===== src/rtl/d_module_led_status_ctrl_if.sv =====
// Keypad/password event pulses in, LED driver indicator and lockout status out.
interface d_module_led_status_ctrl_if;
  logic       key_press;
  logic       pass_ok;
  logic       pass_fail;
  logic [2:0] led_rgb;
  logic       rgb_toggle;
  logic       locked_out;
  logic [2:0] fail_cnt;

  // Event source (keypad / password checker side)
  modport master (
    output key_press,
    output pass_ok,
    output pass_fail,
    input  led_rgb,
    input  rgb_toggle,
    input  locked_out,
    input  fail_cnt
  );

  // Status controller side
  modport slave (
    input  key_press,
    input  pass_ok,
    input  pass_fail,
    output led_rgb,
    output rgb_toggle,
    output locked_out,
    output fail_cnt
  );
endinterface


===== src/rtl/d_module_led_status_ctrl.sv =====
// Lock-status indicator: turns keypad/password events into timed LED phases
// and tracks consecutive wrong passwords, raising lockout at MAX_FAIL.
module d_module_led_status_ctrl #(
  parameter logic [27:0] TICK_DIV    = 28'd50000000,
  parameter logic [7:0]  ENTRY_TICKS = 8'd10,
  parameter logic [7:0]  OPEN_TICKS  = 8'd5,
  parameter logic [7:0]  ERR_TICKS   = 8'd3,
  parameter logic [7:0]  LOCK_TICKS  = 8'd30,
  parameter logic [2:0]  MAX_FAIL    = 3'd3
) (
  input  logic                        clk_in,
  input  logic                        idle,
  d_module_led_status_ctrl_if.slave   bus
);

  localparam int unsigned PRESC_W = 28;
  localparam int unsigned TICK_W  = 8;
  localparam int unsigned FAIL_W  = 3;
  localparam int unsigned LED_W   = 3;

  localparam logic [LED_W-1:0] LED_RED    = 3'b001;
  localparam logic [LED_W-1:0] LED_GREEN  = 3'b010;
  localparam logic [LED_W-1:0] LED_YELLOW = 3'b011;
  localparam logic [LED_W-1:0] LED_BLUE   = 3'b100;

  localparam logic [FAIL_W-1:0] FAIL_SAT = 3'd7;

  typedef enum logic [2:0] {
    ST_IDLE    = 3'd0,
    ST_ENTRY   = 3'd1,
    ST_OPEN    = 3'd2,
    ST_ERROR   = 3'd3,
    ST_LOCKOUT = 3'd4
  } state_e;

  state_e              state_q, state_d;
  logic [PRESC_W-1:0]  presc_q, presc_d;
  logic [TICK_W-1:0]   tick_q,  tick_d;
  logic [FAIL_W-1:0]   fail_q,  fail_d;
  logic [LED_W-1:0]    led_q,   led_d;
  logic                tog_q,   tog_d;
  logic                lock_q,  lock_d;

  logic                tick_c;
  logic                expired_c;
  logic                reload_c;
  logic [TICK_W-1:0]   limit_c;
  logic [FAIL_W-1:0]   fail_inc_c;

  // Duration of the current timed state, in ticks
  always_comb begin
    limit_c = 8'd1;
    case (state_q)
      ST_ENTRY:   limit_c = ENTRY_TICKS;
      ST_OPEN:    limit_c = OPEN_TICKS;
      ST_ERROR:   limit_c = ERR_TICKS;
      ST_LOCKOUT: limit_c = LOCK_TICKS;
      default:    limit_c = 8'd1;
    endcase
  end

  // Next state, failure counter and timebase
  always_comb begin
    state_d    = state_q;
    fail_d     = fail_q;
    presc_d    = presc_q;
    tick_d     = tick_q;
    reload_c   = 1'b0;
    tick_c     = (presc_q == (TICK_DIV - 28'd1));
    expired_c  = tick_c && (tick_q == (limit_c - 8'd1));
    fail_inc_c = (fail_q == FAIL_SAT) ? FAIL_SAT : FAIL_W'(fail_q + 3'd1);

    if (tick_c) begin
      presc_d = '0;
      tick_d  = TICK_W'(tick_q + 8'd1);
    end else begin
      presc_d = PRESC_W'(presc_q + 28'd1);
    end

    case (state_q)
      ST_IDLE, ST_ENTRY: begin
        if (bus.pass_fail) begin
          fail_d  = fail_inc_c;
          state_d = (fail_inc_c == MAX_FAIL) ? ST_LOCKOUT : ST_ERROR;
        end else if (bus.pass_ok) begin
          fail_d  = '0;
          state_d = ST_OPEN;
        end else if (bus.key_press) begin
          state_d  = ST_ENTRY;
          reload_c = (state_q == ST_ENTRY);
        end else if (state_q == ST_ENTRY && expired_c) begin
          state_d = ST_IDLE;
        end
      end
      ST_OPEN, ST_ERROR: begin
        if (expired_c) state_d = ST_IDLE;
      end
      ST_LOCKOUT: begin
        if (expired_c) begin
          state_d = ST_IDLE;
          fail_d  = '0;
        end
      end
      default: state_d = ST_IDLE;
    endcase

    // Every phase starts its timing from zero
    if (state_d != state_q || reload_c) begin
      presc_d = '0;
      tick_d  = '0;
    end
  end

  // Moore output decode, registered alongside the state
  always_comb begin
    led_d  = LED_BLUE;
    tog_d  = 1'b0;
    lock_d = 1'b0;
    case (state_d)
      ST_IDLE:    led_d = LED_BLUE;
      ST_ENTRY:   led_d = LED_YELLOW;
      ST_OPEN:    led_d = LED_GREEN;
      ST_ERROR: begin
        led_d = LED_RED;
        tog_d = 1'b1;
      end
      ST_LOCKOUT: begin
        led_d  = LED_RED;
        tog_d  = 1'b1;
        lock_d = 1'b1;
      end
      default:    led_d = LED_BLUE;
    endcase
  end

  // State and output registers with synchronous reset
  always_ff @(posedge clk_in) begin
    if (idle) begin
      state_q <= ST_IDLE;
      presc_q <= '0;
      tick_q  <= '0;
      fail_q  <= '0;
      led_q   <= LED_BLUE;
      tog_q   <= 1'b0;
      lock_q  <= 1'b0;
    end else begin
      state_q <= state_d;
      presc_q <= presc_d;
      tick_q  <= tick_d;
      fail_q  <= fail_d;
      led_q   <= led_d;
      tog_q   <= tog_d;
      lock_q  <= lock_d;
    end
  end

  assign bus.led_rgb    = led_q;
  assign bus.rgb_toggle = tog_q;
  assign bus.locked_out = lock_q;
  assign bus.fail_cnt   = fail_q;

endmodule


===== src/flat_wrapper.sv =====
// flat-port wrapper written by rule: the top's interface ports become plain ports
module d_module_led_status_ctrl_flat 
#(
  parameter logic [27:0] TICK_DIV    = 28'd50000000,
  parameter logic [7:0]  ENTRY_TICKS = 8'd10,
  parameter logic [7:0]  OPEN_TICKS  = 8'd5,
  parameter logic [7:0]  ERR_TICKS   = 8'd3,
  parameter logic [7:0]  LOCK_TICKS  = 8'd30,
  parameter logic [2:0]  MAX_FAIL    = 3'd3
)
  (clk_in, idle, bus_key_press, bus_pass_ok, bus_pass_fail, bus_led_rgb, bus_rgb_toggle, bus_locked_out, bus_fail_cnt);
  d_module_led_status_ctrl_if bus_i ();
  input  logic clk_in;
  input  logic idle;
  input wire logic [$bits(bus_i.key_press)-1:0] bus_key_press;
  input wire logic [$bits(bus_i.pass_ok)-1:0] bus_pass_ok;
  input wire logic [$bits(bus_i.pass_fail)-1:0] bus_pass_fail;
  output wire logic [$bits(bus_i.led_rgb)-1:0] bus_led_rgb;
  output wire logic [$bits(bus_i.rgb_toggle)-1:0] bus_rgb_toggle;
  output wire logic [$bits(bus_i.locked_out)-1:0] bus_locked_out;
  output wire logic [$bits(bus_i.fail_cnt)-1:0] bus_fail_cnt;
  assign bus_i.key_press = bus_key_press;
  assign bus_i.pass_ok = bus_pass_ok;
  assign bus_i.pass_fail = bus_pass_fail;
  assign bus_led_rgb = bus_i.led_rgb;
  assign bus_rgb_toggle = bus_i.rgb_toggle;
  assign bus_locked_out = bus_i.locked_out;
  assign bus_fail_cnt = bus_i.fail_cnt;
  d_module_led_status_ctrl #(.TICK_DIV(TICK_DIV), .ENTRY_TICKS(ENTRY_TICKS), .OPEN_TICKS(OPEN_TICKS), .ERR_TICKS(ERR_TICKS), .LOCK_TICKS(LOCK_TICKS), .MAX_FAIL(MAX_FAIL)) u_core (.clk_in(clk_in), .idle(idle), .bus(bus_i));
endmodule

===== config.mk =====
export PLATFORM = ihp-sg13g2
export DESIGN_NAME = d_module_led_status_ctrl_flat
export DESIGN_NICKNAME = d
export VERILOG_FILES = /design/src/rtl/d_module_led_status_ctrl_if.sv /design/src/rtl/d_module_led_status_ctrl.sv /design/src/flat_wrapper.sv
export SDC_FILE = /design/constraint.sdc
export NUM_CORES = 1
export LEC_CHECK = 0
export ABC_AREA = 1
export BUFFER_PORTS_ARGS = -buffer_cell sg13g2_buf_2
export CAP_MARGIN = 20
export CORE_MARGIN = 22
export CORE_UTILIZATION = 54
export DETAILED_ROUTE_END_ITERATION = 12
export PLACE_DENSITY = 0.82
export SLEW_MARGIN = 0
export SYNTH_ARGS = -nofsm -noshare
export SYNTH_HDL_FRONTEND = slang
export SYNTH_SLANG_ARGS = --single-unit
export TNS_END_PERCENT = 30

===== constraint.sdc =====
create_clock -name clk_in -period 1.88 [get_ports clk_in]
set_clock_uncertainty 0.15 [all_clocks]
set_input_delay 0.188 -clock clk_in [delete_from_list [all_inputs] [get_ports clk_in]]
set_output_delay 0.188 -clock clk_in [all_outputs]
set_load 0.01 [all_outputs]

==> results of run 1 <==
## per-layer routing
metal / vias to the layer above / wire [um] / global-route usage (%)
Metal3: 89 / 2891 / 8.095
Metal2: 949 / 4437 / 15.30
Metal5: - / 0 / 0
Metal4: 0 / 423 / 0.5567
Metal1: 1215 / - / -
## worst max-delay path, cell delays in order, from the launching register on
cell      delay (ns)
dfrbpq_2        0.20
nand2_2         0.07
nor3_2          0.11
nand4_1         0.10
buf_2           0.11
nor3_2          0.12
nand4_1         0.15
buf_1           0.12
inv_2           0.04
nand3_1         0.10
nor3_2          0.17
nand2_2         0.10
buf_1           0.09
inv_2           0.04
nor2_1          0.04
nor3_2          0.06
## worst max-delay path by stage
stage / to / start / cells after the start
final: u_core.presc_q[19] / u_core.presc_q[1] / 15
after global routing: u_core.presc_q[19] / u_core.presc_q[1] / 15
after CTS: u_core.tick_q[7] / u_core.presc_q[19] / 10
after detailed placement: u_core.presc_q[25] / u_core.state_q[2] / 18
after global placement: u_core.presc_q[21] / u_core.state_q[2] / 17
after floorplan: u_core.presc_q[27] / u_core.presc_q[0] / 11
## power by group
part	switching [mW]	internal, mW	total, mW
combinational	0.110	0.0772	0.187
sequential	0.0137	1.36	1.37
clock	0.213	0.179	0.392
total	0.337	1.62	1.95
## area by class of cell
cell class,instances,area (um^2),area share [%]
Inverter,47,264.9,4.710
Timing Repair Buffer,58,517.1,9.194
Clock inverter,2,10.89,0.1935
Tie cell,46,333.8,5.935
Multi-Input combinational cell,209,2107,37.45
Sequential cell,46,2261,40.19
Clock buffer,9,130.6,2.323
## cell usage in the layout, fill, tap and decap left out, types with 3 or more instances in the layout
cell type / instances
nor3_1: 23
nand2_2: 17
inv_2: 5
buf_1: 36
dfrbpq_2: 4
and2_1: 3
o21ai_1: 6
a21oi_1: 7
nor2_1: 47
buf_8: 3
dfrbpq_1: 42
nand2_1: 25
buf_4: 10
nor3_2: 26
nor2_2: 10
inv_1: 44
tiehi: 46
buf_2: 17
a21o_1: 3
nand3_1: 6
nor2b_1: 6
nand4_1: 9
nor4_1: 8
## flip-flops by register name (all words and copies together), names as in the netlist
signal and flops:
u_core.presc_q 28, u_core.tick_q 8, u_core.bus.fail_cnt 3, u_core.bus.led_rgb 3
u_core.state_q 3, u_core.bus.rgb_toggle 1
## cell families (layout without fill, tap and decap cells)
kind of cell / after synthesis / after routing / synth area share (%)
compound gates: 18 / 18 / 4.041
xor+xnor: 2 / 2 / 0.6601
buf+inv: 49 / 116 / 6.229
flops: 46 / 46 / 51.24
other cells: 1 / 46 / 0.1650
simple gates: 189 / 189 / 37.67
## stage by stage
step	total power, mW	setup WS [ns]	cells	hold slack [ns]	util (%)
final	1.955	-0.01259	417	0.1458	72.08
after global routing	2.017	-0.2150	417	0.1253	72.08
after CTS	1.933	0.001877	399	0.1138	66.82
after detailed placement	1.538	-0.07202	384	0.1276	64.10
after global placement	1.534	0.01738	384	0.1197	64.10
after floorplan	1.486	0.01989	350	0.09072	-
## repair_timing
item / in CTS / in global routing
pin swaps: 2 / 20
hold endpoints to repair: 3 / 0
hold buffers: 1 / 0
setup buffers: 3 / 19
setup endpoints to repair: 23 / 37
resized for setup: 9 / 53
==> key figures, run 1 <==
Power
  • Leak pwr: roughly 160 nW
  • Worst vdd ir: about 2.8 mV
  • PD cells: 347.5 mW/mm^2

Global routing
  • Global-route wire length before repair: between 10 and 15 mm
  • Grt ovf: 0
  • Initial antenna violation count: 0
  • Largest net degree at the start of global routing: 9
  • GRT Util Overall: around 5.7%
  • Vias in the first global route: ~2.2k

Finish
  • Nets: about 420
  • Fill count: between 300 and 400
  • Post-route cell area: 0.005625 mm^2
  • Fraction of layout cells with a size suffix above 1: 23.02%
  • Antenna diodes: 0
  • Area growth from synthesis to layout: 27.89%

Route
  • Detailed Route Iter0 Violations: about 180
  • Initial DRT Pass Iterations: 4
  • Antenna viol nets, final: 0
  • Via Count: 2253
  • Drt drc: 0
  • DRT Wirelength: about 7.8 mm
  • Routed wire per std cell: approximately 19 um
  • Vias per cell: about 5.4

STA
  • Post-route setup slack: -0.01259 ns
  • Pins over their fanout limit: 0
  • Tcrit/Tclk final: 100.7%
  • Max-slew violations: 0
  • RSZ-0062 raised after global routing: yes
  • Number of failing hold endpoints at the final stage: 0
  • # setup viols final: 3
  • Final period demand of the worst path: approximately 1.9 ns
  • Sum Neg Setup Slack: -0.01922 ns
  • Least-Margin Pin Slew: around 0.32 ns
  • Peak Freq: 0.5284 GHz
  • Max-Slew Margin vs Limit: just under 90%

Logic synthesis
  • Top-area cell type share of the netlist area: ~51%
  • Number of synthesized register bits: 46
  • Yosys warning total: 1
  • Most used DFF post-synth: dfrbpq_1
  • Top cells by area, synth: dfrbpq_1 (51%), nor2_1 (9.2%), nor3_1 (8.7%), nand2_1 (6.3%), inv_1 (5.8%)
  • Yosys cell types: 24
  • Mapped Avg Cell Area: between 10 and 15 um^2
  • Most common cell in the netlist: nor2_1
  • Netlist Area Pre-Place: 0.004398 mm^2
  • Synth Instances: 305
  • Most common library cells after synthesis: nor2_1 (56), inv_1 (47), dfrbpq_1 (46)
  • Sequential area share after synthesis: just over 50%
  • Leading area contributor after synthesis: dfrbpq_1

Worst hold path
  • Hold path startpoint: bus_pass_fail
  • Hold/Removal Path Class: primary input to register
  • Hold path depth: 4
  • Hold Crit Endpoint: u_core.bus.fail_cnt[0]

Clocking
  • Worst-Skew Late Latency: between 0.2 and 0.25 ns
  • CTS sink cnt: 46
  • Reg clk slew, reported paths: 0.05 ns
  • Clock Path Buffers: 2
  • H-tree depth: 3
  • CTS Buf Count: 9
  • CTS tree: built
  • CTS root buffer: buf_4

Die
  • Die width: approximately 130 um
  • Tapcell count: 0
  • Core footprint: slightly below 0.008 mm^2
  • Num rows: 23
  • Die height: roughly 130 um
  • # IOs: 13
  • Initial Util: 56.36%
  • Die area: 0.01802 mm^2

Critical path
  • Worst EP required: roughly 1.8 ns
  • Worst R2R Path Depth: 15
  • Crit start category: register
  • Worst-path maximum fanout: 3
  • Critical R2R Launch: u_core.presc_q[1]
  • FF-to-FF End: u_core.presc_q[19]
  • Setup crit end kind: register
  • Worst Path Class, Setup: register to register
  • WP data arrival: 1.85 ns
  • Worst R2R Setup Slack: -0.01 ns

Run status
  • Outcome: finished, violations left
  • Violated checks: setup timing

Placement
  • DPL Wire Length: roughly 5.4 mm
  • PortBufs: 12
  • Dpl cell area: 0.005002 mm^2
  • Gpl congestion: 0.4554

Flow run
  • Max-cap violations: 0
(Power assumes the default switching activity.)
==> run 2, diff against run 1 <==
Settings changed: CORE_UTILIZATION 54 to 60, PLACE_DENSITY 0.82 to 0.86.
Clock period 1.88 ns to 1.8 ns, I/O delays scaled along.
==> run 2 against run 1 <==
- the run still ends with setup timing unresolved
- non-clock buffer count is 9 higher
- routed wire length is 3.8% higher
- largest cell class unchanged
- sequential share of layout area is 0.52 points lower
- critical path type unchanged
- clock-buffer cell count is 5 higher
- fmax is 0.62% lower
- total power is 7.0% higher
- setup slack worse by 0.092 ns
- sequential power is 5% higher
- hold slack worse by 0.020 ns
- via count is 5.1% higher
==> key figures, run 2 (synthesis gave the netlist of run 1 again) <==
Global routing
  • Initial antenna violation count: 0
  • Grt ovf: 0
  • Vias in the first global route: between 2k and 2.5k
  • GRT Util Overall: roughly 6%
  • Global-route wire length before repair: ~12 mm
  • Largest net degree at the start of global routing: 9

STA
  • Pins over their fanout limit: 0
  • Final period demand of the worst path: between 1.5 and 2 ns
  • Peak Freq: between 0.5 and 0.6 GHz
  • Least-Margin Pin Slew: 0.3692 ns
  • Post-route setup slack: -0.1044 ns
  • Tcrit/Tclk final: 105.8%
  • # setup viols final: 36
  • RSZ-0062 raised after global routing: yes
  • Max-slew violations: 0
  • Number of failing hold endpoints at the final stage: 0
  • Max-Slew Margin vs Limit: between 80 and 90%

Route
  • Vias per cell: around 5.5
  • Metal4 WL: 583 um
  • Antenna viol nets, final: 0
  • Via Count: 2369
  • Wl on Metal2: roughly 4.4 mm
  • Drt drc: 0
  • DRT Wirelength: 8.045 mm
  • Initial DRT Pass Iterations: 4
  • Detailed Route Iter0 Violations: 165
  • WL Metal3: about 3.0 mm
  • Routed wire per std cell: 18.67 um

Power
  • Worst vdd ir: around 3.6 mV
  • Pwr Total: around 2.1 mW
  • PD cells: roughly 370 mW/mm^2
  • Leak pwr: about 120 nW

Placement
  • Gpl congestion: roughly 0.48
  • Place WS: -0.1033 ns
  • DPL Wire Length: between 5 and 6 mm
  • PortBufs: 12

Run status
  • Violated checks: setup timing
  • Outcome: finished, violations left

Finish
  • Commonest cells after routing, fill and taps aside: nor2_1 (50), buf_1 (46), tiehi (46)
  • Fill count: between 200 and 300
  • Largest register FFs: 28
  • Nets: roughly 430
  • Fraction of layout cells with a size suffix above 1: roughly 22%
  • FF+latch area: ~0.0023 mm^2
  • Most common cell after layout, fill and taps aside: nor2_1
  • Antenna diodes: 0
  • Largest regs: u_core.presc_q x28, u_core.tick_q x8
  • Most flop-heavy register: u_core.presc_q
  • Multi-input gate area: between 0.002 and 0.0025 mm^2
  • Area growth from synthesis to layout: 29.66%

Die
  • Die area: 0.01680 mm^2
  • Die width: approximately 130 um
  • Num rows: 22
  • Tapcell count: 0
  • Die height: around 130 um
  • # IOs: 13
  • Core footprint: 0.007105 mm^2
  • Initial Util: 61.90%

Critical path
  • Setup crit end kind: register
  • Worst-path maximum fanout: 4
  • Worst EP required: approximately 1.8 ns
  • Crit start category: register
  • Worst Path Class, Setup: register to register
  • WP data arrival: approximately 1.9 ns

Clocking
  • Clock Path Buffers: 2
  • H-tree depth: 3
  • CTS sink cnt: between 40 and 50
  • CTS tree: built
  • Worst-Skew Late Latency: 0.23 ns
  • Reg clk slew, reported paths: 0.05 ns
  • CTS root buffer: buf_4
  • CTS Buf Count: 9

Worst hold path
  • Hold/Removal Path Class: primary input to register

Flow run
  • Max-cap violations: 0
==> run 2: critical path, stage by stage (launching register included) <==
cell	delay (ns)
dfrbpq_1	0.20
inv_2	0.04
nor3_2	0.11
nand4_1	0.10
buf_2	0.12
nor3_2	0.12
nand4_1	0.15
buf_2	0.12
nor3_2	0.11
nand4_1	0.19
nor3_2	0.18
nand2_2	0.09
nand2_2	0.04
nor2b_2	0.09
==> run 2: cell type report <==
class	instances	area share [%]
Clock buffer	14	2.927
Timing Repair Buffer	67	10.50
Tie cell	46	5.854
Clock inverter	2	0.1909
Inverter	47	4.741
Sequential cell	46	39.68
Multi-Input combinational cell	209	36.11
==> run 2: layer usage <==
| layer | global-route usage, % | up-vias | share of wire (%) |
|---|---|---|---|
| Metal1 | - | 1237 | - |
| Metal2 | 15.78 | 1042 | 55 |
| Metal3 | 8.455 | 90 | 38 |
| Metal4 | 0.1914 | 0 | 7.2 |
| Metal5 | 0 | - | 0 |
==> run 2: report_power, final <==
part / switching [mW] / internal, mW / total, mW
logic: 0.124 / 0.0877 / 0.211
clock network: 0.226 / 0.218 / 0.445
registers: 0.0143 / 1.42 / 1.44
==> run 2: stage by stage <==
step	utilization, %	setup TNS (ns)	hold slack, ns	std cells	area, um^2
2_1_floorplan	-	-0.1213	0.08272	350	4730
3_3_place_gp	72.27	-0.008328	0.1062	400	5135
3_5_place_dp	72.27	-1.928	0.1130	400	5135
4_1_cts	75.79	-0.01953	0.1125	420	5385
5_1_grt	80.26	-8.321	0.1304	431	5703
6_report	80.26	-2.540	0.1258	431	5703
==> run 2: timing repair <==
action / 4_1_cts / 5_1_grt
pin swaps: 2 / 18
endpoints found under the setup margin: 33 / 42
setup buffers: 3 / 11
hold buffers: 1 / 0
gates resized for setup: 9 / 48
hold endpoints to repair: 4 / 0
==> run 2: worst paths after layout <==
check	cells past startpoint	from	to	slack (ns)
worst min register to register	1	u_core.presc_q[0]	u_core.presc_q[0]	0.13
worst max register to register	13	u_core.presc_q[2]	u_core.presc_q[27]	-0.10
worst min-delay path	4	bus_pass_fail	u_core.bus.fail_cnt[0]	0.13
worst max-delay path	13	u_core.presc_q[2]	u_core.presc_q[27]	-0.10
==> run 3, diff against run 2 <==
Settings changed: TNS_END_PERCENT 30 to 10.
==> run 3 against run 2 <==
- the flow still finishes with violations (setup timing)
- non-clock buffer count grew 22
- die area unchanged
- sequential power is essentially flat
- utilization is 1.7 points higher
- total power fell by 2.4%
- combinational power shrank 5%
- final area increased by 2.1%
- global-route usage is 0.87 points higher
- clock power decreased by 9.0%
- via count grew 7.0%
- setup slack worse by 0.086 ns
- fmax decreased by 4.3%
- critical endpoint is now u_core.presc_q[15]
- largest power group unchanged
==> key figures, run 3 (synthesis gave the netlist of run 1 again) <==
Run status
  • Outcome: finished, violations left
  • Violated checks: setup timing

Worst hold path
  • Hold/Removal Path Class: primary input to register
  • Hold path depth: 4

Power
  • Sequential share of power: between 70% and 80%
  • PD cells: ~350 mW/mm^2
  • Worst vdd ir: about 2.9 mV
  • Clock network power share: between 10% and 20%
  • Pwr Total: roughly 2.0 mW
  • Sw Pwr: between 300 and 400 uW
  • Sw Ratio: 17.32%
  • Pint: 1.687 mW
  • Logic pwr share: a little under 10%
  • Leak pwr: between 100 and 150 nW

Critical path
  • WP data arrival: slightly below 2 ns
  • Worst EP required: 1.76 ns
  • Crit start category: register
  • Setup crit end kind: register
  • Worst R2R Path Depth: 16
  • Worst Path Class, Setup: register to register
  • Worst-path maximum fanout: 3

Die
  • Tapcell count: 0
  • # IOs: 13
  • Die area: about 0.017 mm^2
  • Die width: 129.6 um
  • Core footprint: 0.007105 mm^2
  • Initial Util: between 60% and 70%
  • Die height: approximately 130 um
  • Num rows: 22

Clocking
  • CTS tree: built
  • Clock Path Buffers: 2
  • CTS root buffer: buf_4
  • H-tree depth: 3
  • CTS sink cnt: 46
  • Reg clk slew, reported paths: approximately 0.050 ns
  • Worst-Skew Late Latency: ~0.24 ns
  • CTS Buf Count: 9

Global routing
  • Vias in the first global route: around 2.3k
  • GRT Util Overall: around 6.7%
  • Global-route wire length before repair: roughly 13 mm
  • Grt ovf: 0
  • Largest net degree at the start of global routing: 9
  • Initial antenna violation count: 0

Finish
  • Largest regs: u_core.presc_q x28, u_core.tick_q x8
  • Area growth from synthesis to layout: 32.38%
  • Largest register FFs: 28
  • Fill count: around 270
  • Most common cell after layout, fill and taps aside: buf_1
  • Most flop-heavy register: u_core.presc_q
  • Commonest cells after routing, fill and taps aside: buf_1 (62), nor2_1 (46), tiehi (46)
  • Antenna diodes: 0
  • Fin util: 81.95%
  • Nets: 453
  • Fraction of layout cells with a size suffix above 1: a little over a fifth

STA
  • Max-Slew Margin vs Limit: approximately nine tenths
  • Max-slew violations: 0
  • Least-Margin Pin Slew: about 0.26 ns
  • Number of failing hold endpoints at the final stage: 0
  • Pins over their fanout limit: 0
  • Final period demand of the worst path: between 1.5 and 2 ns
  • RSZ-0062 raised after global routing: yes
  • Tcrit/Tclk final: 110.6%
  • Post-route setup slack: -0.1902 ns
  • Peak Freq: about 0.5 GHz
  • # setup viols final: 36

Route
  • Initial DRT Pass Iterations: 4
  • Drt drc: 0
  • Wl on Metal2: 5.035 mm
  • Detailed Route Iter0 Violations: between 200 and 250
  • Routed wire per std cell: about 20 um
  • Metal4 WL: between 600 and 700 um
  • DRT Wirelength: between 8 and 9 mm
  • Vias per cell: 5.658
  • Via Count: 2535
  • Antenna viol nets, final: 0
  • DR top layer: Metal4
  • WL Metal3: approximately 3.3 mm

Placement
  • PortBufs: 12
  • Gpl congestion: 0.4753
  • DPL Wire Length: 5.713 mm

Flow run
  • Max-cap violations: 0
[run 3: per-layer routing]
metal	track usage (%)	vias to the layer above
Metal2	18.57	1153
Metal5	0	-
Metal4	0	0
Metal3	9.545	113
Metal1	-	1269
[run 3: worst paths after layout]
kind | to | startpoint | slack [ns]
hold / removal | u_core.bus.fail_cnt[2] | bus_pass_fail | 0.12
setup reg to reg | u_core.presc_q[15] | u_core.presc_q[0] | -0.19
hold reg to reg | u_core.presc_q[21] | u_core.presc_q[21] | 0.16
setup / recovery | u_core.presc_q[15] | u_core.presc_q[0] | -0.19
[run 3: per-stage QoR]
step,instances,instance area (um^2),setup WS (ns),TNS (ns),hold WS (ns)
floorplan,350,4725,-0.06011,-0.2090,0.08272
global placement,403,5169,-0.003514,-0.003514,0.1513
detailed placement,403,5169,-0.08217,-0.4404,0.1549
CTS,437,5541,-0.07288,-0.2492,0.09941
global route,448,5822,-0.3289,-8.850,0.1141
finish,448,5822,-0.1902,-3.084,0.1227
[run 3: power groups by stage]
stage                     Sequential, mW  Combinational [mW]  Clock, mW
after floorplan                     1.45              0.0981          0
after global placement              1.45               0.163          0
after detailed placement            1.45               0.166          0
final                               1.44               0.200      0.405
after CTS                           1.43               0.174      0.415
after global routing                1.44               0.219      0.459
[run 3: cell type report]
| class | instances | area (um^2) | share of cell area, % |
|---|---|---|---|
| Sequential cell | 46 | 2259 | 38.80 |
| Tie cell | 46 | 333.8 | 5.734 |
| Clock buffer | 9 | 130.6 | 2.244 |
| Inverter | 47 | 268.5 | 4.612 |
| Multi-Input combinational cell | 209 | 2076 | 35.65 |
| Clock inverter | 2 | 10.89 | 0.1870 |
| Timing Repair Buffer | 89 | 743.9 | 12.78 |
[run 3: what timing repair did]
item	CTS	global route
resized for setup	11	46
hold buffers	1	0
pin swaps	4	8
setup buffers	22	11
endpoints found under the setup margin	27	42
hold endpoints to repair	4	0
[run 3: critical path, stage by stage (launching register included)]
cell and delay (ns):
dfrbpq_2 0.20, nand2_2 0.06, nor3_2 0.12, nand4_1 0.14, buf_4 0.12, nor3_2 0.11, nand4_1 0.20, buf_1 0.13
inv_2 0.04, nand3_1 0.10, buf_1 0.10, buf_1 0.06, buf_1 0.07, buf_1 0.06, buf_2 0.07, and2_1 0.08
nor3_2 0.06
